Note: the PDK is modified. The flow below ran on ASAP7 with modified .lib files, in which the cells' delays, pin capacitances and power were randomly rescaled. The results are therefore not those of the original ASAP7. The other PDK files (.lef, .gds, wire RC) are unchanged.

<file path="config.mk">
export PLATFORM = asap7
export DESIGN_NAME = cpu_fetch_unit
export DESIGN_NICKNAME = d
export VERILOG_FILES = /design/src/rtl/cpu_fetch_unit.sv
export SDC_FILE = /design/constraint.sdc
export NUM_CORES = 1
export LEC_CHECK = 0
export BC_NLDM_LIB_FILES = /design/modified/asap7sc7p5t_AO_RVT_FF_nldm_211120.lib /design/modified/asap7sc7p5t_INVBUF_RVT_FF_nldm_220122.lib /design/modified/asap7sc7p5t_OA_RVT_FF_nldm_211120.lib /design/modified/asap7sc7p5t_SIMPLE_RVT_FF_nldm_211120.lib /design/modified/asap7sc7p5t_SEQ_RVT_FF_nldm_220123.lib
export BUFFER_PORTS_ARGS = -buffer_cell BUFx2_ASAP7_75t_R
export CORE_MARGIN = 1.2
export CORE_UTILIZATION = 30
export CORNER = BC
export DETAILED_ROUTE_END_ITERATION = 6
export MAX_ROUTING_LAYER = M5
export PLACE_DENSITY = 0.59
export SETUP_SLACK_MARGIN = 40.0
export SYNTH_ARGS = -nofsm -noshare
export SYNTH_HDL_FRONTEND = slang
export SYNTH_SLANG_ARGS = --single-unit
</file>
<file path="constraint.sdc">
# times in ps, capacitances in fF
create_clock -name clock -period 573 [get_ports clock]
set_input_delay 28.65 -clock clock [delete_from_list [all_inputs] [get_ports clock]]
set_output_delay 28.65 -clock clock [all_outputs]
set_load 0.5 [all_outputs]
</file>
<file path="src/rtl/cpu_fetch_unit.sv">
// cpu_fetch_unit: instruction fetch front end with run/idle FSM, credit-gated prefetch FIFO and redirect flush
// Ports: clock/reset (sync, active-high); enable/start/halt_req steer IDLE/RUN; redir_valid/redir_pc redirect fetch;
//   i_req/i_addr/i_datain drive the instruction memory (data one cycle after i_req);
//   id_valid/id_ready/id_ir/id_pc hand instructions to decode; running is high in RUN.
// Define FETCH_BYPASS_EN to forward a live response straight to decode when the FIFO is empty.
module cpu_fetch_unit #(
  parameter int IW = 16,
  parameter int AW = 8,
  parameter int DEPTH = 4,
  parameter logic [AW-1:0] RESET_PC = '0
) (
  input  logic          clock,
  input  logic          reset,
  input  logic          enable,
  input  logic          start,
  input  logic          halt_req,
  input  logic          redir_valid,
  input  logic [AW-1:0] redir_pc,
  output logic          i_req,
  output logic [AW-1:0] i_addr,
  input  logic [IW-1:0] i_datain,
  output logic          id_valid,
  input  logic          id_ready,
  output logic [IW-1:0] id_ir,
  output logic [AW-1:0] id_pc,
  output logic          running
);
  localparam int PW = $clog2(DEPTH);
  typedef enum logic {IDLE, RUN} state_t;
  state_t r_state, w_state_nxt;
  logic [AW-1:0] r_pc, r_pend_pc, w_pc_nxt, w_res;
  logic r_pend;
  logic [IW-1:0] r_fifo_ir [DEPTH];
  logic [AW-1:0] r_fifo_pc [DEPTH];
  logic [PW:0] r_wr, r_rd, w_cnt, w_occ;
  logic [PW-1:0] w_rd_idx, w_rd_nidx, w_wr_idx;
  logic w_run, w_leave, w_redir, w_flush, w_empty, w_live, w_byp, w_pop, w_pop_fifo, w_push, w_issue;
  always_comb begin
    w_run = r_state == RUN;
    w_leave = w_run & (!enable | halt_req);
    w_redir = w_run & !w_leave & redir_valid;
    w_flush = w_leave | w_redir;
    w_cnt = r_wr - r_rd;
    w_empty = w_cnt == '0;
    w_rd_idx = r_rd[PW-1:0];
    w_rd_nidx = w_rd_idx + PW'(1);
    w_wr_idx = r_wr[PW-1:0];
    w_live = r_pend & w_run & !w_flush;
`ifdef FETCH_BYPASS_EN
    w_byp = w_live & w_empty;
`else
    w_byp = 1'b0;
`endif
    id_valid = (w_run & !w_empty) | w_byp;
    id_ir = !w_empty ? r_fifo_ir[w_rd_idx] : w_byp ? i_datain : '0;
    id_pc = !w_empty ? r_fifo_pc[w_rd_idx] : w_byp ? r_pend_pc : '0;
    w_pop = id_valid & id_ready;
    w_pop_fifo = w_pop & !w_empty;
    w_push = w_live & !(w_byp & id_ready);
    // credit: entries held plus the one in flight, less what decode takes now
    w_occ = w_cnt + (PW+1)'(r_pend) - (PW+1)'(w_pop);
    w_issue = w_run & !w_flush & (w_occ < (PW+1)'(DEPTH));
    // resume at the first address decode has not taken; FIFO, in-flight and pc are consecutive
    w_res = (w_cnt > (PW+1)'(w_pop_fifo)) ? (w_pop_fifo ? r_fifo_pc[w_rd_nidx] : r_fifo_pc[w_rd_idx]) :
            r_pend ? r_pend_pc : r_pc;
    w_pc_nxt = w_leave ? w_res : w_redir ? redir_pc : w_issue ? r_pc + AW'(1) : r_pc;
    w_state_nxt = w_run ? (w_leave ? IDLE : RUN) : ((enable & start) ? RUN : IDLE);
    i_req = w_issue;
    i_addr = r_pc;
    running = w_run;
  end
  always_ff @(posedge clock) begin
    if (reset) r_state <= IDLE;
    else r_state <= w_state_nxt;
  end
  always_ff @(posedge clock) begin
    if (reset) begin
      r_pc <= RESET_PC;
      r_pend <= 1'b0;
      r_pend_pc <= '0;
      r_wr <= '0;
      r_rd <= '0;
    end else begin
      r_pc <= w_pc_nxt;
      r_pend <= w_issue;
      if (w_issue) r_pend_pc <= r_pc;
      if (w_flush) begin
        r_wr <= '0;
        r_rd <= '0;
      end else begin
        if (w_push) r_wr <= r_wr + (PW+1)'(1);
        if (w_pop_fifo) r_rd <= r_rd + (PW+1)'(1);
      end
    end
  end
  always_ff @(posedge clock) begin
    if (w_push) begin
      r_fifo_ir[w_wr_idx] <= i_datain;
      r_fifo_pc[w_wr_idx] <= r_pend_pc;
    end
  end
endmodule

</file>
<file path="asap7_excerpts/config.mk">
# From asap7/config.mk (excerpt)
# A value set with ?= is a default, which the design's own settings replace.
export DONT_USE_CELLS          = *x1p*_ASAP7* *xp*_ASAP7*
export DONT_USE_CELLS          += SDF* ICG*
export IO_PLACER_H             ?= M4
export IO_PLACER_V             ?= M5
export MIN_ROUTING_LAYER       ?= M2
export MIN_CLK_ROUTING_LAYER   ?= M4
export MAX_ROUTING_LAYER       ?= M7
</file>
<file path="asap7_excerpts/tech.lef">
# From asap7/lef/asap7_tech_1x_201209.lef (excerpt)
LAYER M1
  TYPE ROUTING ;
  DIRECTION VERTICAL ;
  PITCH 0.036 ;
  WIDTH 0.018 ;
END M1
LAYER M2
  TYPE ROUTING ;
  DIRECTION HORIZONTAL ;
  WIDTH 0.018 ;
  PITCH 0.045 0.036 ;
END M2
LAYER M3
  TYPE ROUTING ;
  DIRECTION VERTICAL ;
  PITCH 0.036 ;
  WIDTH 0.018 ;
END M3
LAYER M4
  TYPE ROUTING ;
  DIRECTION HORIZONTAL ;
  PITCH 0.048 ;
  WIDTH 0.024 ;
END M4
LAYER M5
  TYPE ROUTING ;
  DIRECTION VERTICAL ;
  PITCH 0.048 ;
  WIDTH 0.024 ;
END M5
LAYER M6
  TYPE ROUTING ;
  DIRECTION HORIZONTAL ;
  PITCH 0.064 ;
  WIDTH 0.032 ;
END M6
LAYER M7
  TYPE ROUTING ;
  DIRECTION VERTICAL ;
  PITCH 0.064 ;
  WIDTH 0.032 ;
  TYPE ROUTING ;
  DIRECTION VERTICAL ;
END M7
# From asap7/lef/asap7sc7p5t_28_R_1x_220121a.lef (excerpt)
SITE asap7sc7p5t
  CLASS CORE ;
  SIZE 0.054 BY 0.270 ;
END asap7sc7p5t
</file>
<file path="asap7_excerpts/setRC.tcl">
# From asap7/setRC.tcl (excerpt)
# Resistance in kohm and capacitance in fF, per um of wire. Final timing uses extracted values instead.
set_layer_rc -layer M2 -resistance 4.62311E-02 -capacitance 1.84542E-01
set_layer_rc -layer M3 -resistance 3.63251E-02 -capacitance 1.53955E-01
set_layer_rc -layer M4 -resistance 2.03083E-02 -capacitance 1.89434E-01
set_layer_rc -layer M5 -resistance 1.93005E-02 -capacitance 1.71593E-01
set_layer_rc -layer M6 -resistance 1.18619E-02 -capacitance 1.76146E-01
set_layer_rc -layer M7 -resistance 1.25311E-02 -capacitance 1.47030E-01
set_wire_rc -signal -resistance 3.23151E-02 -capacitance 1.73323E-01
set_wire_rc -clock -resistance 5.13971E-02 -capacitance 1.44549E-01
</file>
<file path="asap7_excerpts/modified/cells.lib">
/* Modified .lib (not the original ASAP7 values) */
/* Excerpt of the modified library that the flow read. It holds, for a selection of cell families,
   the type with the most instances after synthesis of run 1. Some cells of the worst setup path
   after layout of run 1 are included. Some of that path's arcs have their delay table, with only
   the index points near the path's slews and loads. Where several tables fit an arc's edges, the
   slowest sets its delay; tables that set no delay on this path are left out. Further tables are
   examples, with their first few index points only. Units and nominal conditions, the same in each
   file, are given once. Other cells, attributes and tables are omitted. */
/* /design/modified/asap7sc7p5t_AO_RVT_FF_nldm_211120.lib (modified) */
library (asap7sc7p5t_AO_RVT_FF_nldm_211120) {
  delay_model : table_lookup;
  capacitive_load_unit (1,ff);
  leakage_power_unit : "1pW";
  time_unit : "1ps";
  voltage_unit : "1V";
  input_threshold_pct_fall : 50;
  input_threshold_pct_rise : 50;
  nom_voltage : 0.77;
  output_threshold_pct_fall : 50;
  output_threshold_pct_rise : 50;
  slew_lower_threshold_pct_fall : 10;
  slew_lower_threshold_pct_rise : 10;
  slew_upper_threshold_pct_fall : 90;
  slew_upper_threshold_pct_rise : 90;
  lu_table_template (delay_template_7x7_x1) {
    variable_1 : input_net_transition;
    variable_2 : total_output_net_capacitance;
  }
  power_lut_template (power_template_7x7_x1) {
    variable_1 : input_transition_time;
    variable_2 : total_output_net_capacitance;
  }
  cell (AO21x1_ASAP7_75t_R) {
    area : 0.08748;
    leakage_power () {
      value : 184.534;
    }
    pin (Y) {
      direction : output;
      function : "(A1 * A2) + (B)";
      timing () {
        related_pin : "B";
        timing_sense : positive_unate;
        timing_type : combinational;
        when : "(!A1 * A2)";
        cell_fall (delay_template_7x7_x1) {
          index_1 ("10, 20");
          index_2 ("11.52, 23.04, 46.08");
          values ( \
            "44.5215, 72.4774, 128.319", \
            "46.753, 74.7126, 130.552" \
          );
        }
      }
      internal_power () {
        related_pin : "B";
        when : "(!A1 * !A2)";
        rise_power (power_template_7x7_x1) {
          index_1 ("5, 10");
          index_2 ("0.72, 1.44, 2.88");
          values ( \
            "0.165669, 0.173463, 0.180222", \
            "0.157714, 0.164127, 0.171123" \
          );
        }
      }
    }
    pin (A1) {
      direction : input;
      capacitance : 0.824611;
    }
    pin (A2) {
      direction : input;
      capacitance : 0.84345;
    }
    pin (B) {
      direction : input;
      capacitance : 0.843836;
    }
  }
}
/* /design/modified/asap7sc7p5t_INVBUF_RVT_FF_nldm_220122.lib (modified) */
library (asap7sc7p5t_INVBUF_RVT_FF_nldm_211120) {
  lu_table_template (delay_template_7x7_x1) {
    variable_1 : input_net_transition;
    variable_2 : total_output_net_capacitance;
  }
  cell (BUFx2_ASAP7_75t_R) {
    area : 0.0729;
    leakage_power () {
      value : 180.046;
    }
    pin (Y) {
      direction : output;
      function : "A";
      timing () {
        related_pin : "A";
        timing_sense : positive_unate;
        timing_type : combinational;
        cell_fall (delay_template_7x7_x1) {
          index_1 ("80, 160, 320");
          index_2 ("1.44, 2.88");
          values ( \
            "18.9018, 20.5235", \
            "24.7713, 26.5654", \
            "33.1912, 35.2447" \
          );
        }
      }
    }
    pin (A) {
      direction : input;
      capacitance : 0.640517;
    }
  }
  cell (INVx1_ASAP7_75t_R) {
    area : 0.04374;
    leakage_power () {
      value : 64.2539;
    }
    pin (Y) {
      direction : output;
      function : "!A";
      timing () {
        related_pin : "A";
        timing_sense : negative_unate;
        timing_type : combinational;
        cell_fall (delay_template_7x7_x1) {
          index_1 ("40, 80, 160, 320");
          index_2 ("1.44, 2.88, 5.76");
          values ( \
            "10.153, 14.5816, 21.2549", \
            "12.8895, 18.7364, 27.789", \
            "16.0718, 23.9171, 35.7581", \
            "19.3087, 29.8345, 46.0069" \
          );
        }
      }
    }
    pin (A) {
      direction : input;
      capacitance : 0.840971;
    }
  }
}
/* /design/modified/asap7sc7p5t_OA_RVT_FF_nldm_211120.lib (modified) */
library (asap7sc7p5t_OA_RVT_FF_nldm_211120) {
  lu_table_template (delay_template_7x7_x1) {
    variable_1 : input_net_transition;
    variable_2 : total_output_net_capacitance;
  }
  power_lut_template (power_template_7x7_x1) {
    variable_1 : input_transition_time;
    variable_2 : total_output_net_capacitance;
  }
  cell (OA211x2_ASAP7_75t_R) {
    area : 0.11664;
    leakage_power () {
      value : 179.088;
    }
    pin (Y) {
      direction : output;
      function : "(A1 * B * C) + (A2 * B * C)";
      timing () {
        related_pin : "C";
        timing_sense : positive_unate;
        timing_type : combinational;
        when : "(A1 * A2 * B)";
        cell_fall (delay_template_7x7_x1) {
          index_1 ("5, 10");
          index_2 ("1.44, 2.88, 5.76");
          values ( \
            "24.7008, 27.3438, 31.5429", \
            "26.0902, 28.7454, 32.9561" \
          );
        }
      }
      internal_power () {
        related_pin : "C";
        when : "(!A1 * A2 * B)";
        rise_power (power_template_7x7_x1) {
          index_1 ("5, 10");
          index_2 ("1.44, 2.88");
          values ( \
            "0.31927, 0.327616", \
            "0.316309, 0.324373" \
          );
        }
      }
    }
    pin (A1) {
      direction : input;
      capacitance : 0.660223;
    }
    pin (A2) {
      direction : input;
      capacitance : 0.695911;
    }
    pin (B) {
      direction : input;
      capacitance : 0.533161;
    }
    pin (C) {
      direction : input;
      capacitance : 0.545658;
    }
  }
}
/* /design/modified/asap7sc7p5t_SIMPLE_RVT_FF_nldm_211120.lib (modified) */
library (asap7sc7p5t_SIMPLE_RVT_FF_nldm_250407) {
  lu_table_template (delay_template_7x7) {
    variable_1 : input_net_transition;
    variable_2 : total_output_net_capacitance;
  }
  cell (AND2x2_ASAP7_75t_R) {
    area : 0.08748;
    cell_leakage_power : 97.7868;
    leakage_power () {
      value : 97.7868;
    }
    pin (Y) {
      direction : output;
      function : "(A * B)";
      timing () {
        related_pin : "A";
        timing_sense : positive_unate;
        timing_type : combinational;
        cell_fall (delay_template_7x7) {
          index_1 ("20, 40");
          index_2 ("1.44, 2.88");
          values ( \
            "16.0507, 17.8792", \
            "20.3161, 22.2253" \
          );
        }
      }
    }
    pin (A) {
      direction : input;
      capacitance : 0.786083;
    }
    pin (B) {
      direction : input;
      capacitance : 0.802045;
    }
  }
  cell (FAx1_ASAP7_75t_R) {
    area : 0.20412;
    cell_leakage_power : 165.79;
    leakage_power () {
      value : 165.79;
    }
    pin (CON) {
      direction : output;
      function : "(!A * !B) + (!A * !CI) + (!B * !CI)";
    }
    pin (SN) {
      direction : output;
      function : "(A * B * !CI) + (A * !B * CI) + (!A * B * CI) + (!A * !B * !CI)";
      timing () {
        related_pin : "A";
        timing_sense : positive_unate;
        timing_type : combinational;
        when : "(B * !CI)";
        cell_fall (delay_template_7x7) {
          index_1 ("20, 40, 80");
          index_2 ("1.44, 2.88, 5.76");
          values ( \
            "36.9387, 53.6951, 86.8972", \
            "40.8928, 57.9901, 91.4161", \
            "47.5471, 65.5454, 99.8987" \
          );
        }
      }
    }
    pin (A) {
      direction : input;
      capacitance : 2.26804;
    }
    pin (B) {
      direction : input;
      capacitance : 2.4886;
    }
    pin (CI) {
      direction : input;
      capacitance : 1.83293;
    }
  }
  cell (NAND2x1_ASAP7_75t_R) {
    area : 0.08748;
    cell_leakage_power : 123.409;
    leakage_power () {
      value : 123.409;
    }
    pin (Y) {
      direction : output;
      function : "(!A) + (!B)";
      timing () {
        related_pin : "A";
        timing_sense : negative_unate;
        timing_type : combinational;
        cell_rise (delay_template_7x7) {
          index_1 ("5, 10, 20");
          index_2 ("0.72, 1.44, 2.88");
          values ( \
            "4.57541, 5.75675, 8.05309", \
            "5.54245, 6.73084, 9.04281", \
            "7.25364, 8.66763, 11.0708" \
          );
        }
      }
    }
    pin (A) {
      direction : input;
      capacitance : 1.2732;
    }
    pin (B) {
      direction : input;
      capacitance : 1.27505;
    }
  }
  cell (NOR2x1_ASAP7_75t_R) {
    area : 0.08748;
    cell_leakage_power : 92.6633;
    leakage_power () {
      value : 92.6633;
    }
    pin (Y) {
      direction : output;
      function : "(!A * !B)";
      timing () {
        related_pin : "A";
        timing_sense : negative_unate;
        timing_type : combinational;
        cell_rise (delay_template_7x7) {
          index_1 ("5, 10, 20");
          index_2 ("0.72, 1.44, 2.88");
          values ( \
            "6.10934, 7.81028, 11.1371", \
            "7.20671, 8.96194, 12.3054", \
            "8.62048, 10.7132, 14.4283" \
          );
        }
      }
    }
    pin (A) {
      direction : input;
      capacitance : 1.1766;
    }
    pin (B) {
      direction : input;
      capacitance : 1.19253;
    }
  }
  cell (OR3x1_ASAP7_75t_R) {
    area : 0.08748;
    cell_leakage_power : 93.9206;
    leakage_power () {
      value : 93.9206;
    }
    pin (Y) {
      direction : output;
      function : "(A) + (B) + (C)";
      timing () {
        related_pin : "A";
        timing_sense : positive_unate;
        timing_type : combinational;
        cell_rise (delay_template_7x7) {
          index_1 ("5, 10");
          index_2 ("0.72, 1.44");
          values ( \
            "10.8842, 13.152", \
            "12.4175, 14.6882" \
          );
        }
      }
    }
    pin (A) {
      direction : input;
      capacitance : 0.764823;
    }
    pin (B) {
      direction : input;
      capacitance : 0.717429;
    }
    pin (C) {
      direction : input;
      capacitance : 0.756134;
    }
  }
  cell (XNOR2x2_ASAP7_75t_R) {
    area : 0.16038;
    cell_leakage_power : 214.567;
    leakage_power () {
      value : 214.567;
    }
    pin (Y) {
      direction : output;
      function : "(A * B) + (!A * !B)";
      timing () {
        related_pin : "A";
        timing_sense : non_unate;
        timing_type : combinational;
        cell_rise (delay_template_7x7) {
          index_1 ("5, 10, 20");
          index_2 ("1.44, 2.88, 5.76");
          values ( \
            "12.0265, 13.3416, 15.7026", \
            "12.6966, 14.0148, 16.3735", \
            "13.8695, 15.186, 17.5508" \
          );
        }
      }
    }
    pin (A) {
      direction : input;
      capacitance : 1.28787;
    }
    pin (B) {
      direction : input;
      capacitance : 1.20706;
    }
  }
}
/* /design/modified/asap7sc7p5t_SEQ_RVT_FF_nldm_220123.lib (modified) */
library (asap7sc7p5t_SEQ_RVT_FF_nldm_220123) {
  lu_table_template (delay_template_7x7) {
    variable_1 : input_net_transition;
    variable_2 : total_output_net_capacitance;
  }
  power_lut_template (passive_power_template_7x1) {
    variable_1 : input_transition_time;
  }
  cell (DFFHQNx1_ASAP7_75t_R) {
    area : 0.2916;
    leakage_power () {
      value : 301.396;
    }
    pin (QN) {
      direction : output;
      function : "IQN";
      timing () {
        related_pin : "CLK";
        timing_sense : non_unate;
        timing_type : rising_edge;
        cell_rise (delay_template_7x7) {
          index_1 ("5, 10");
          index_2 ("11.52, 23.04, 46.08");
          values ( \
            "72.3403, 104.875, 169.394", \
            "74.0233, 106.546, 171.053" \
          );
        }
      }
    }
    pin (CLK) {
      direction : input;
      capacitance : 0.715154;
      internal_power () {
        when : "(!D * !QN)";
        fall_power (passive_power_template_7x1) {
          index_1 ("5, 10, 20");
          values ( \
            "1.08761, 1.07883, 1.07101" \
          );
        }
      }
    }
    pin (D) {
      direction : input;
      capacitance : 0.851249;
    }
    ff (IQN,IQNN) {
      clocked_on : "CLK";
      next_state : "!D";
    }
  }
}
</file>
The following results are with the modified .lib, not the original.
Word level (Yosys, flattened, before mapping)
Memory sizes are Yosys's and may differ from the RTL's. A register that Yosys moved wholly into a read port is not among the register bits.
Cells that the tools add are included.
Word-level totals
  flip-flop bits (word level): 24
  memories: 2
  input port bits: 31
  bits in writable memories: 96
  output and inout port bits: 35
Operators by class
  eq/ne operators: 1
  add/subtract/negate cells: 7
  muxes and demuxes: 17
  reductions and logical operators: 8
  bitwise logic cells: 13
  $lt $le $gt $ge: 2
Memories
  r_fifo_ir: depth 4, bits a word 16, rd ports 1, clocked after Yosys merged registers in 1, wr ports 1, line 33  | logic [IW-1:0] r_fifo_ir [DEPTH];
  r_fifo_pc: depth 4, bits a word 8, rd ports 2, clocked after Yosys merged registers in 1, wr ports 1, line 34  | logic [AW-1:0] r_fifo_pc [DEPTH];
Operators by type and width (number)
  $mux W8: 7
  $mux W16: 1
  $and A1 B1 Y1: 11
  $add A8 B1 Y8 const B: 1
  $mux W2: 4
  $add A3 B1 Y3 const B: 2
  $mux W1: 5
  $logic_not A1 Y1: 4
  $add A3 B1 Y3: 1
  $gt A3 B1 Y1: 1
  $logic_not A3 Y1: 1
  $lt A3 B3 Y1 const B: 1
  $ne A3 B2 Y1 const B: 1
  $reduce_bool A3 Y1: 1
  $sub A3 B1 Y3: 1
  $sub A3 B3 Y3: 1
  $add A2 B1 Y2 const B: 1
  $or A1 B1 Y1: 2
  $reduce_and A2 Y1: 1
  $reduce_or A2 Y1: 1

Depth between registers and ports, before layout
Gate-level depths: netlist of run 1.
  depth in word-level cells: 13
  gate-level depth with buffers: 13
  gate-level depth less buffers: 10

Worst setup path before layout of run 1
No wires, ideal clock.
  kind: register to register
  start point: reg r_wr[1]
  end point: reg r_pc[1], in the netlist i_addr[1]
  cell stages (with the launch flop): 14
  clock period less this slack: 292.1 ps
  arrival time: 275.7 ps
  setup slack: 280.9 ps
  library setup time: 16.4 ps
  required time: 556.6 ps
  buffers on the path: 4
  cells stage by stage: DFFHQNx1 INVx1 BUFx2 BUFx2 FAx1 XNOR2x2 XNOR2x2 OR3x1 OR3x1 OA21x2 BUFx2 BUFx3 NOR3x1 AO21x1
On the way
  longest elaborated chain between the ends: 10
  elaborated cells on any way between the ends: 17
  those cells by class: add/sub: 3; order compare: 2; eq/ne: 1; mux: 3; bitwise: 4; reduce/logical: 4
Ends and longest elaborated chain
  start: declaration: line 35  | logic [PW:0] r_wr, r_rd, w_cnt, w_occ;
  start signal: assignment: line 91  | if (w_push) r_wr <= r_wr + (PW+1)'(1);
  $sub A3 B3 Y3 (*): line 43  | w_cnt = r_wr - r_rd;
  $logic_not A3 Y1: line 44  | w_empty = w_cnt == '0;
  $logic_not A1 Y1: line 54, 58
  $and A1 B1 Y1: line 54  | id_valid = (w_run & !w_empty) | w_byp;
  $and A1 B1 Y1: line 57  | w_pop = id_valid & id_ready;
  $sub A3 B1 Y3: line 61  | w_occ = w_cnt + (PW+1)'(r_pend) - (PW+1)'(w_pop);
  $lt A3 B3 Y1: line 62  | w_issue = w_run & !w_flush & (w_occ < (PW+1)'(DEPTH));
  $and A1 B1 Y1: line 62
  $reduce_bool A3 Y1 (no line)
  $reduce_and A2 Y1 (no line)
  end signal: assignment: line 84  | r_pc <= w_pc_nxt;
  end: declaration: line 31  | logic [AW-1:0] r_pc, r_pend_pc, w_pc_nxt, w_res;
Every way passes the cells marked *; elsewhere a longest branch is shown, timed or not.
A chain may end at the register's enable or synchronous reset.

Worst setup path after layout of run 1
  start point: reg r_wr[1]
  end point: out i_req
On the way
  longest elaborated chain between the ends: 8
  elaborated cells on any way between the ends: 9
  those cells by class: add/sub: 3; order compare: 1; bitwise: 3; reduce/logical: 2
Ends and longest elaborated chain
  $sub A3 B3 Y3 (*): line 43
  $logic_not A3 Y1: line 44
  $logic_not A1 Y1: line 54
  $and A1 B1 Y1: line 54
  $and A1 B1 Y1: line 57
  $sub A3 B1 Y3 (*): line 61
  $lt A3 B3 Y1 (*): line 62
  $and A1 B1 Y1 (*): line 62
  end: declaration: line 19  | output logic i_req,
Marked as above.

Use of the excerpt's cells after synthesis of run 1
Cells by type
  DFFHQNx1: number 122, area 35.575 µm²
  AO21x1: number 109, area 9.535 µm²
  NAND2x1: number 89, area 7.786 µm²
  OA211x2: number 78, area 9.098 µm²
  INVx1: number 74, area 3.237 µm²
  BUFx2: number 56, area 4.082 µm²
  NOR2x1: number 44, area 3.849 µm²
  AND2x2: number 36, area 3.149 µm²
  OR3x1: number 22, area 1.925 µm²
  XNOR2x2: number 9, area 1.443 µm²
  FAx1: number 1, area 0.204 µm²
  types not in the excerpt (22): number 127, area 14.041 µm²
  total: number 767, area 93.924 µm²

Slew, load and delay along the final worst setup path of run 1
Loads are pin plus wire capacitance. Wire resistance can move a delay away from a plain table lookup.
Start of the path
  kind: register to output
  launch clock arrival: 39.6 ps
Arc by arc
  DFFHQNx1: pins CLK -> QN, edge in and out rise -> rise, wire delay to the input 0.0 ps, slew at the input 9.0 ps, fanout 23, load 22.47 fF, cell delay 103.5 ps
  INVx1: pins A -> Y, edge in and out rise -> fall, wire delay to the input 2.5 ps, slew at the input 154.5 ps, fanout 2, load 3.15 fF, cell delay 24.6 ps
  FAx1: pins A -> SN, edge in and out fall -> fall, wire delay to the input 0.2 ps, slew at the input 34.5 ps, fanout 2, load 1.72 fF, cell delay 42.9 ps
  AND2x2: pins A -> Y, edge in and out fall -> fall, wire delay to the input 0.1 ps, slew at the input 36.9 ps, fanout 1, load 0.61 fF, cell delay 18.6 ps
  OA211x2: pins C -> Y, edge in and out fall -> fall, wire delay to the input 0.0 ps, slew at the input 5.1 ps, fanout 2, load 1.75 fF, cell delay 25.3 ps
  AO21x1: pins B -> Y, edge in and out fall -> fall, wire delay to the input 0.1 ps, slew at the input 10.9 ps, fanout 18, load 20.06 fF, cell delay 63.8 ps
  BUFx2: pins A -> Y, edge in and out fall -> fall, wire delay to the input 2.5 ps, slew at the input 113.8 ps, fanout 1, load 0.78 fF, cell delay 20.6 ps
At the end point
  arrival time: 344.3 ps
  required time: 544.4 ps
  setup slack: 200.0 ps

The following results are with the modified .lib, not the original.
==> results of run 1 <==
metal layers:
metal,GRT usage,wire [um]
M2,0.138,846
M3,0.119,967
M4,0.0148,102
M5,0.0197,69
M6,-,0
M7,-,0
report_power, final:
group | switching (uW) | internal [uW]
logic | 19.9 | 30.0
clock network | 242 | 356
registers | 5.70 | 490
total | 268 | 876
flip-flops by register name, indices dropped and copies added, names as in the netlist, named ones only:
signal and cells:
r_fifo_ir 64, r_wr 3, r_rd 3, i_addr 8
r_pend 1, r_pend_pc 8, r_fifo_pc 32, running 1
placed cells by master (no fill, tap or decap), types with 7 or more instances in the layout:
cell and count:
OR3x1 22, DFFHQNx1 121, NOR2x1 44, AO21x1 109
INVx1 74, OAI21x1 13, BUFx10 16, OA211x2 78
NOR3x1 7, AND3x1 25, XNOR2x2 9, AND2x2 36
NAND2x1 89, BUFx2 80, OA21x2 55
final cells by class:
type                       count  area share
multi-input combinational    508       0.472
sequential                   122       0.335
timing repair buffer          85      0.0591
clock inverter                15      0.0354
tap                          128      0.0352
clock buffer                  17      0.0317
inverter                      75      0.0310
cells by family after synthesis:
group | synth area share
flip-flops | 0.379
XOR/XNOR | 0.0206
buffers and inverters | 0.0879
AO/OA/AOI/OAI | 0.283
adder cells (fa/ha/maj) | 0.00217
AND/OR/NAND/NOR | 0.227
path summary, 6_finish.rpt:
| check | startpoint | to | slack, ps |
|---|---|---|---|
| worst max-delay path | r_wr[1] | i_req | 200 |
| worst min-delay path | i_datain[1] | r_fifo_ir[1][1] | 3 |
| worst max register to register | r_wr[1] | i_addr[0] | 209 |
| worst min register to register | r_pend_pc[0] | r_fifo_pc[2][0] | 45 |
critical path, stage by stage (launching register included):
cell and delay, ps:
DFFHQNx1 104, INVx1 25, FAx1 43, AND2x2 19, OA211x2 25, AO21x1 64, BUFx2 21
through the flow:
step	cells	power, uW	setup WS, ps	area, sq um
4_1_cts	947	1150	199	106
5_1_grt	950	1160	185	106
3_3_place_gp	903	556	208	97.9
6_report	950	1140	200	106
2_1_floorplan	767	544	281	93.9
3_5_place_dp	903	556	205	97.9
repair_timing:
action | CTS | global route
gates resized for setup | 0 | 0
hold endpoints to repair | 21 | 4
hold buffers | 12 | 3
==> results.txt, run 1 <==
Post-synth ARST share -> 0
WP data arrival -> 344 ps
Layout fillers -> 1418
Mapped Area -> 93.9 sq um
Chip Width -> 20.1 um
PwrDens -> 10800 mW/mm^2
Most common cell in the netlist -> DFFHQNx1
Clk slew on worst S/H paths -> 9 ps
Clk buf depth -> 2
Max-slew violation count -> 0
Hpwl dp -> 1270 um
Setup TNS -> 0 ps
Core Rows -> 64
Synth cell types -> 33
IO buf count -> 65
Die ar. -> 404 sq um
First-pass iteration count of the detailed router -> 3
Largest net degree at the start of global routing -> 53
Overflow after GRT -> 0
Finish-stage setup viols -> 0
Worst vdd ir -> 3.32 mV
First-pass GRT wire length -> 3090 um
Tmin final -> 373 ps
Root buf cell -> BUFx4
Gr usage total -> 0.0779
RSZ-0062 raised after global routing -> no
Critical path class -> flop to output port
Worst-margin pin slew -> 179 ps
Clock Latency Late Sink -> 42 ps
Vert. Die Dim -> 20.1 um
Routability cong. -> 0.551
Crit end category -> output port
Hold depth -> 2
# DRC -> 0
Yosys Warn Count -> 1
Postcts setup bufs -> 0
Avg WL per Cell -> 2.09 um
Area leader, netlist -> DFFHQNx1
R2r worst-path depth -> 9
Relative slew slack -> 0.441
Core ar. -> 304 sq um
Register Area -> 35.6 sq um
Multi-input logic area -> 50.1 sq um
CTS tree -> built
Status -> finished, final reports clean
First DRT Iteration DRCs -> 154
Initial core utilization -> 0.309
# diodes -> 0
Part of the cycle the worst path needs -> 0.651
Synth top area cells -> DFFHQNx1 (38%), AO21x1 (10%), OA211x2 (9.7%)
Share of layout cells above drive strength 1 -> 0.378
P&R area growth vs syn -> 13.0%
Post-synth top flop -> DFFHQNx1
Fmax -> 2680 MHz
Htree depth -> 4
Most frequent cells after synthesis -> DFFHQNx1 (122), AO21x1 (109), NAND2x1 (89)
Num ports -> 66
Synthesized flop and latch total -> 122
Final count of hold timing violations -> 0
Vias in the first global route -> 5889
Hold Path Class -> primary input to flop
WL final -> 1990 um
Worst setup SP type -> flop
Sequential area share after synthesis -> 0.379
Clock sink total -> 122
Max-cap viol count -> 0
Layout Skew -> 4.44 ps
Vias -> 6626
Largest fanout on the critical path -> 23
Nets@finish -> 841
Vias per cell -> 6.97
Syn nets -> 799
Final hold slack -> 2.76 ps
Leak Pwr -> 0.140 uW
Worst Path Required -> 544 ps
Cts bufs inserted -> 17
Syn_area_per_cell -> 0.122 sq um
Synthesized instance count -> 767
Layout Utilization -> 0.349
DRT antenna net count -> 0
Top-area cell type share of the netlist area -> 0.379
Power figures use the tool's default switching activity.
==> run 2, diff against run 1 <==
--- a/config.mk
+++ b/config.mk
@@ -5,6 +5,7 @@
 export SDC_FILE = /design/constraint.sdc
 export NUM_CORES = 1
 export LEC_CHECK = 0
+export ABC_AREA = 1
 export BC_NLDM_LIB_FILES = /design/modified/asap7sc7p5t_AO_RVT_FF_nldm_211120.lib /design/modified/asap7sc7p5t_INVBUF_RVT_FF_nldm_220122.lib /design/modified/asap7sc7p5t_OA_RVT_FF_nldm_211120.lib /design/modified/asap7sc7p5t_SIMPLE_RVT_FF_nldm_211120.lib /design/modified/asap7sc7p5t_SEQ_RVT_FF_nldm_220123.lib
 export BUFFER_PORTS_ARGS = -buffer_cell BUFx2_ASAP7_75t_R
 export CORE_MARGIN = 1.2
@@ -12,7 +13,7 @@
 export CORNER = BC
 export DETAILED_ROUTE_END_ITERATION = 6
 export MAX_ROUTING_LAYER = M5
-export PLACE_DENSITY = 0.59
+export PLACE_DENSITY = 0.61
 export SETUP_SLACK_MARGIN = 40.0
 export SYNTH_ARGS = -nofsm -noshare
 export SYNTH_HDL_FRONTEND = slang
==> constraint.sdc (replaced) <==
# times in ps, capacitances in fF
create_clock -name clock -period 330 [get_ports clock]
set_input_delay 16.5 -clock clock [delete_from_list [all_inputs] [get_ports clock]]
set_output_delay 16.5 -clock clock [all_outputs]
set_load 0.5 [all_outputs]
The following results are with the modified .lib, not the original.
==> run 2 against run 1 <==
Net effect:
- combinational power rose by 92%
- synthesized cell count rose by 9.5%
- clock-buffer cell count rose by 3
- sequential power rose by 71%
- non-clock buffer count rose by 32
- critical path depth rose by 9
- wire length rose by 0.55%
- clock power rose by 67%
- largest power group unchanged
- highest routed layer unchanged
==> results.txt, run 2 <==
Overflow after GRT -> 0
Cts bufs inserted -> 17
Routed wl M4 -> 135 um
Reg with most FFs -> r_fifo_ir
Chip Width -> 20.6 um
Root buf cell -> BUFx4
Setup TNS -> 0 ps
R2r worst-path depth -> 17
First-pass iteration count of the detailed router -> 4
Die ar. -> 423 sq um
Num ports -> 66
# DRC -> 0
Hold path start -> i_datain[12]
Start of the worst register-to-register path -> r_rd[0]
Fmax -> 3500 MHz
CTS tree -> built
GR Util M4 -> 0.0177
Core Rows -> 66
Vias in the first global route -> 6309
Post-synthesis xor/xnor area fraction -> 0.0261
Largest family of logic cells by synthesized area -> simple AND/OR/NAND/NOR gates
Share of layout cells above drive strength 1 -> 0.311
Core ar. -> 322 sq um
WL final -> 2000 um
Crit end category -> output port
WP data arrival -> 270 ps
Htree depth -> 4
Top-area cell type share of the netlist area -> 0.360
Largest fanout on the critical path -> 12
Max-cap viol count -> 0
Gr usage total -> 0.0754
M3 WL post-DR -> 899 um
Synth cell types -> 27
Mapped Area -> 98.9 sq um
Final count of hold timing violations -> 0
Leading cell type in the layout, fill and taps excluded -> NAND2x1
Synthesized flop and latch total -> 122
Worst Path Required -> 314 ps
Worst Setup EP -> i_req
Worst setup SP type -> flop
Status -> finished, final reports clean
RSZ-0062 raised after global routing -> yes
Clk slew on worst S/H paths -> 11 ps
IO buf count -> 65
Syn_area_per_cell -> 0.118 sq um
Clock Latency Late Sink -> 42 ps
Layout Skew -> 4.71 ps
Worst Setup SP -> r_rd[0]
M3 Use GR -> 0.109
Max-slew violation count -> 0
M2 Track Usage GR -> 0.144
Complex-gate fraction of the synthesized area -> 0.227
Syn nets -> 872
Nets@finish -> 963
Largest net degree at the start of global routing -> 52
First DRT Iteration DRCs -> 109
# diodes -> 0
Relative slew slack -> 0.583
Clk buf depth -> 2
Vert. Die Dim -> 20.6 um
Reg-to-reg slack, setup -> 53 ps
Tmin final -> 286 ps
Max reg flops -> 64
Initial core utilization -> 0.307
R2R Path End -> i_addr[6]
Post-synth top flop -> DFFHQNx1
DRT antenna net count -> 0
Sequential area share after synthesis -> 0.360
Hold Path Class -> primary input to flop
Critical path class -> flop to output port
Vias per cell -> 6.31
PwrDens -> 17100 mW/mm^2
Finish-stage setup viols -> 0
Wire length on M2 -> 934 um
Biggest regs -> r_fifo_ir (64), r_fifo_pc (32)
Part of the cycle the worst path needs -> 0.867
Hpwl dp -> 1410 um
Worst-margin pin slew -> 133 ps
Synthesized instance count -> 840
Yosys Warn Count -> 1
Vias -> 6786
Most frequent cells after synthesis -> NAND2x1 (210), AO21x1 (146), DFFHQNx1 (122)
Area leader, netlist -> DFFHQNx1
Layout Utilization -> 0.353
Clock sink total -> 122
Leak Pwr -> 0.153 uW
Simple-gate share of the synthesized area -> 0.295
First-pass GRT wire length -> 3190 um
Routability cong. -> 0.585
Synth top area cells -> DFFHQNx1 (36%), NAND2x1 (19%), AO21x1 (13%)
Avg WL per Cell -> 1.86 um
Post-synth ARST share -> 0
Most common cell in the netlist -> NAND2x1
Adder-cell share of the synthesized area -> 0.00206
Most frequent cells in the layout -> NAND2x1 (210), AO21x1 (146), DFFHQNx1 (120)
Worst vdd ir -> 6.12 mV
Most Crowded Layer GR -> M2
P&R area growth vs syn -> 15.2%
## run 2: cell types whose count changed after synthesis, moves of 11 or more
cell     delta
AND3x1     -11
XOR2x2     +12
OA211x2    -78
AO21x1     +37
NAND2x1   +121
NAND3x1    +25
INVx1      +36
BUFx2      -22
OR3x1      -20
OA21x2     +15
NOR2x1     -34
## run 2: stage by stage
step	cells	cell area, sq um	hold WS, ps	total power, uW	setup slack, ps
floorplan	840	98.9	19.6	926	71.1
global placement	1007	105	28.8	952	45.6
detailed placement	1007	105	29.0	952	42.1
CTS	1076	114	1.22	1960	41.9
global route	1076	114	0.414	1980	32.8
finish	1076	114	2.74	1950	43.9
## run 2: what timing repair did
| action | CTS | global route |
|---|---|---|
| endpoints found under the setup margin | 13 | 17 |
| setup buffers | 1 | 0 |
| endpoints found under the hold margin | 65 | 0 |
| resized for setup | 2 | 2 |
| hold buffers | 36 | 0 |
| pin swaps | 1 | 0 |
## run 2: cell families (layout without fill, tap and decap cells)
| group | Yosys count | in the layout |
|---|---|---|
| adder cells (fa/ha/maj) | 1 | 1 |
| flip-flops | 122 | 122 |
| XOR/XNOR | 16 | 16 |
| buffers and inverters | 163 | 267 |
| AND/OR/NAND/NOR | 303 | 303 |
| AO/OA/AOI/OAI | 235 | 235 |
## run 2: worst min-delay path by stage
stage / to / slack (ps) / cells after the start
final: r_fifo_ir[1][12] / 3 / 4
after global routing: r_fifo_ir[1][8] / 0.4 / 4
after CTS: r_fifo_ir[2][12] / 1 / 4
after detailed placement: running / 29 / 3
after global placement: running / 29 / 3
after floorplan: running / 20 / 2
## run 2: area by class of cell
type / count / area [sq um]
clock buffers: 20 / 3.98
clock inverters: 12 / 1.76
fillers: 1578 / 208
inverters: 118 / 5.37
multi-input cells: 555 / 54.4
flip-flops and latches: 122 / 35.6
well taps: 132 / 3.85
repair buffers: 117 / 8.94
## run 2: critical path, stage by stage (launching register included)
cell      delay (ps)
DFFHQNx1          39
BUFx3             17
INVx1             11
NAND2x1            7
FAx1              15
XOR2x2            16
XOR2x2            17
NAND2x2           13
NAND3x2           14
INVx3              9
NAND2x1            6
NAND2x1            5
XOR2x1            12
NAND2x2           16
INVx4             14
BUFx2             11
## run 2: where the power goes
| part | internal, uW | leakage (uW) | total (uW) | switching [uW] |
|---|---|---|---|---|
| registers | 844 | 0.0346 | 850 | 6.43 |
| logic | 54.3 | 0.109 | 95.9 | 41.5 |
| clock network | 668 | 0.00958 | 1000 | 334 |
| total | 1570 | 0.153 | 1950 | 382 |
## run 2: per-layer routing
metal  part of all wire  vias to the layer above
M7                    0                        -
M6                    0                        0
M5                0.014                        0
M4                0.068                       31
M3                 0.45                      265
M2                 0.47                     3655
M1                    -                     2835
==> run 3, diff against run 2 <==
--- a/config.mk
+++ b/config.mk
@@ -5,7 +5,6 @@
 export SDC_FILE = /design/constraint.sdc
 export NUM_CORES = 1
 export LEC_CHECK = 0
-export ABC_AREA = 1
 export BC_NLDM_LIB_FILES = /design/modified/asap7sc7p5t_AO_RVT_FF_nldm_211120.lib /design/modified/asap7sc7p5t_INVBUF_RVT_FF_nldm_220122.lib /design/modified/asap7sc7p5t_OA_RVT_FF_nldm_211120.lib /design/modified/asap7sc7p5t_SIMPLE_RVT_FF_nldm_211120.lib /design/modified/asap7sc7p5t_SEQ_RVT_FF_nldm_220123.lib
 export BUFFER_PORTS_ARGS = -buffer_cell BUFx2_ASAP7_75t_R
 export CORE_MARGIN = 1.2
The following results are with the modified .lib, not the original.
==> run 3 against run 2 <==
Net effect:
- combinational power increased by 3.0%
- design area decreased by 3.8%
- global-route usage up 0.36 points
- clock-buffer cell count fell by 3
- clock skew decreased by 0.37 ps
- register-to-register slack better by 3 ps
- cell count shrank 8.4%
- via count hardly changed
- worst hold slack lost 1.4 ps
==> results.txt, run 3 (synthesized netlist as in run 1, its figures left out) <==
Htree depth -> 4
Initial core utilization -> 0.309
Largest fanout on the critical path -> 64
DRT antenna net count -> 0
Register Area -> 35.6 sq um
CP peak stage delay -> 76 ps
Endpoint, Worst Hold -> r_fifo_ir[2][7]
Worst setup SP type -> flop
Clk buf depth -> 2
Vias in the first global route -> 6225
Core ar. -> 304 sq um
M3 WL post-DR -> 1020 um
Vert. Die Dim -> 20.1 um
Vias -> 6784
Final count of hold timing violations -> 0
Finish-stage setup viols -> 0
Most frequent cells in the layout -> DFFHQNx1 (121), AO21x1 (109), BUFx2 (106)
Chip Width -> 20.1 um
Routed wl M4 -> 106 um
Num ports -> 66
# DRC -> 0
Crit-path leading delay family -> flip-flops
Hold path start -> i_datain[7]
Wire length on M2 -> 840 um
Multi-input logic area -> 50.1 sq um
CTS tree -> built
Clk slew on worst S/H paths -> 11 ps
Max reg flops -> 64
Largest net degree at the start of global routing -> 65
Worst-margin pin slew -> 166 ps
R2r worst-path depth -> 12
Root buf cell -> BUFx4
Share of layout cells above drive strength 1 -> 0.406
Reg-to-reg slack, setup -> 56 ps
RSZ-0062 raised after global routing -> no
DR top layer -> M5
Fin area -> 110 sq um
Setup TNS -> 0 ps
Hpwl dp -> 1300 um
Hold depth -> 4
Max-slew violation count -> 0
Layout Skew -> 4.35 ps
Number of placed instances, taps included -> 912
Max-cap viol count -> 0
Avg WL per Cell -> 2.06 um
Die ar. -> 404 sq um
Biggest regs -> r_fifo_ir (64), r_fifo_pc (32)
Tmin final -> 282 ps
# diodes -> 0
Cts bufs inserted -> 17
IO buf count -> 65
P&R area growth vs syn -> 16.6%
Clock Latency Late Sink -> 42 ps
Reg with most FFs -> r_fifo_ir
Crit path max-delay cell type -> DFFHQNx3
Routability cong. -> 0.555
Fmax -> 3550 MHz
Vias per cell -> 6.88
WP data arrival -> 265 ps
Clock sink total -> 122
Layout fillers -> 1462
First-pass iteration count of the detailed router -> 4
Gr usage total -> 0.0790
Leak Pwr -> 0.146 uW
First DRT Iteration DRCs -> 136
CP cell instances -> BUFx6f, OA211x2, OA21x2, BUFx2
Core Rows -> 64
Crit end category -> output port
Status -> finished, final reports clean
Overflow after GRT -> 0
WL final -> 2030 um
PwrDens -> 18200 mW/mm^2
Worst Path Required -> 314 ps
Worst path bufs/invs -> 2
Leading cell type in the layout, fill and taps excluded -> DFFHQNx1
Final non-filler cell total -> 986
First-pass GRT wire length -> 3170 um
Part of the cycle the worst path needs -> 0.854
Critical path class -> flop to output port
Start of the worst register-to-register path -> r_rd[0]
Nets@finish -> 877
Placed Area -> 98.8 sq um
Hold Path Class -> primary input to flop
Relative slew slack -> 0.482
R2R Path End -> i_addr[4]
Worst vdd ir -> 5.84 mV
## run 3: how the worst max path moves through the flow
| stage | startpoint | to | slack, ps | cells after the start |
|---|---|---|---|---|
| finish | flop | id_ir[3] | 48 | 4 |
| global route | r_rd[0] | i_addr[3] | 44 | 11 |
| CTS | r_rd[0] | id_ir[3] | 42 | 9 |
| detailed placement | r_rd[0] | i_addr[2] | 50 | 11 |
| global placement | r_rd[0] | i_addr[0] | 53 | 11 |
| floorplan | r_wr[1] | i_addr[1] | 40 | 13 |
## run 3: what timing repair did
action | 4_1_cts | 5_1_grt
gates resized for setup | 0 | 1
hold endpoints to repair | 65 | 3
endpoints found under the setup margin | 0 | 24
hold buffers | 39 | 2
setup buffers | 0 | 1
## run 3: stage by stage
step	setup slack (ps)	total power, uW	utilization	hold slack [ps]
after floorplan	40.4	945	-	14.2
after global placement	53.2	965	0.325	24.8
after detailed placement	50.4	965	0.325	24.9
after CTS	42.0	2000	0.359	0.399
after global routing	43.7	2020	0.360	0.0939
final	48.1	2000	0.360	1.36
## run 3: worst min-delay path, delay by kind of cell
kind	cells	cell delay [ps]
and+or+nand+nor	1	9
buffers and inverters	2	16
AOI/OAI and AO/OA	1	13
## run 3: layer usage
metal  global-route usage  up-vias
M4                 0.0140       67
M1                      -     2732
M6                      -        0
M5                 0.0188        0
M7                      -        -
M2                  0.136     3723
M3                  0.125      262
## run 3: area by class of cell
| type | instances | area share |
|---|---|---|
| timing repair buffer | 121 | 0.0836 |
| sequential | 122 | 0.325 |
| multi-input combinational | 508 | 0.458 |
| inverter | 75 | 0.0301 |
| tap | 128 | 0.0341 |
| clock buffer | 17 | 0.0307 |
| clock inverter | 15 | 0.0389 |
## run 3: power breakdown
part / total (uW) / switching, uW / internal (uW)
sequential: 861 / 9.91 / 851
combinational: 98.8 / 36.9 / 61.8
clock: 1040 / 419 / 618
total: 2000 / 466 / 1530
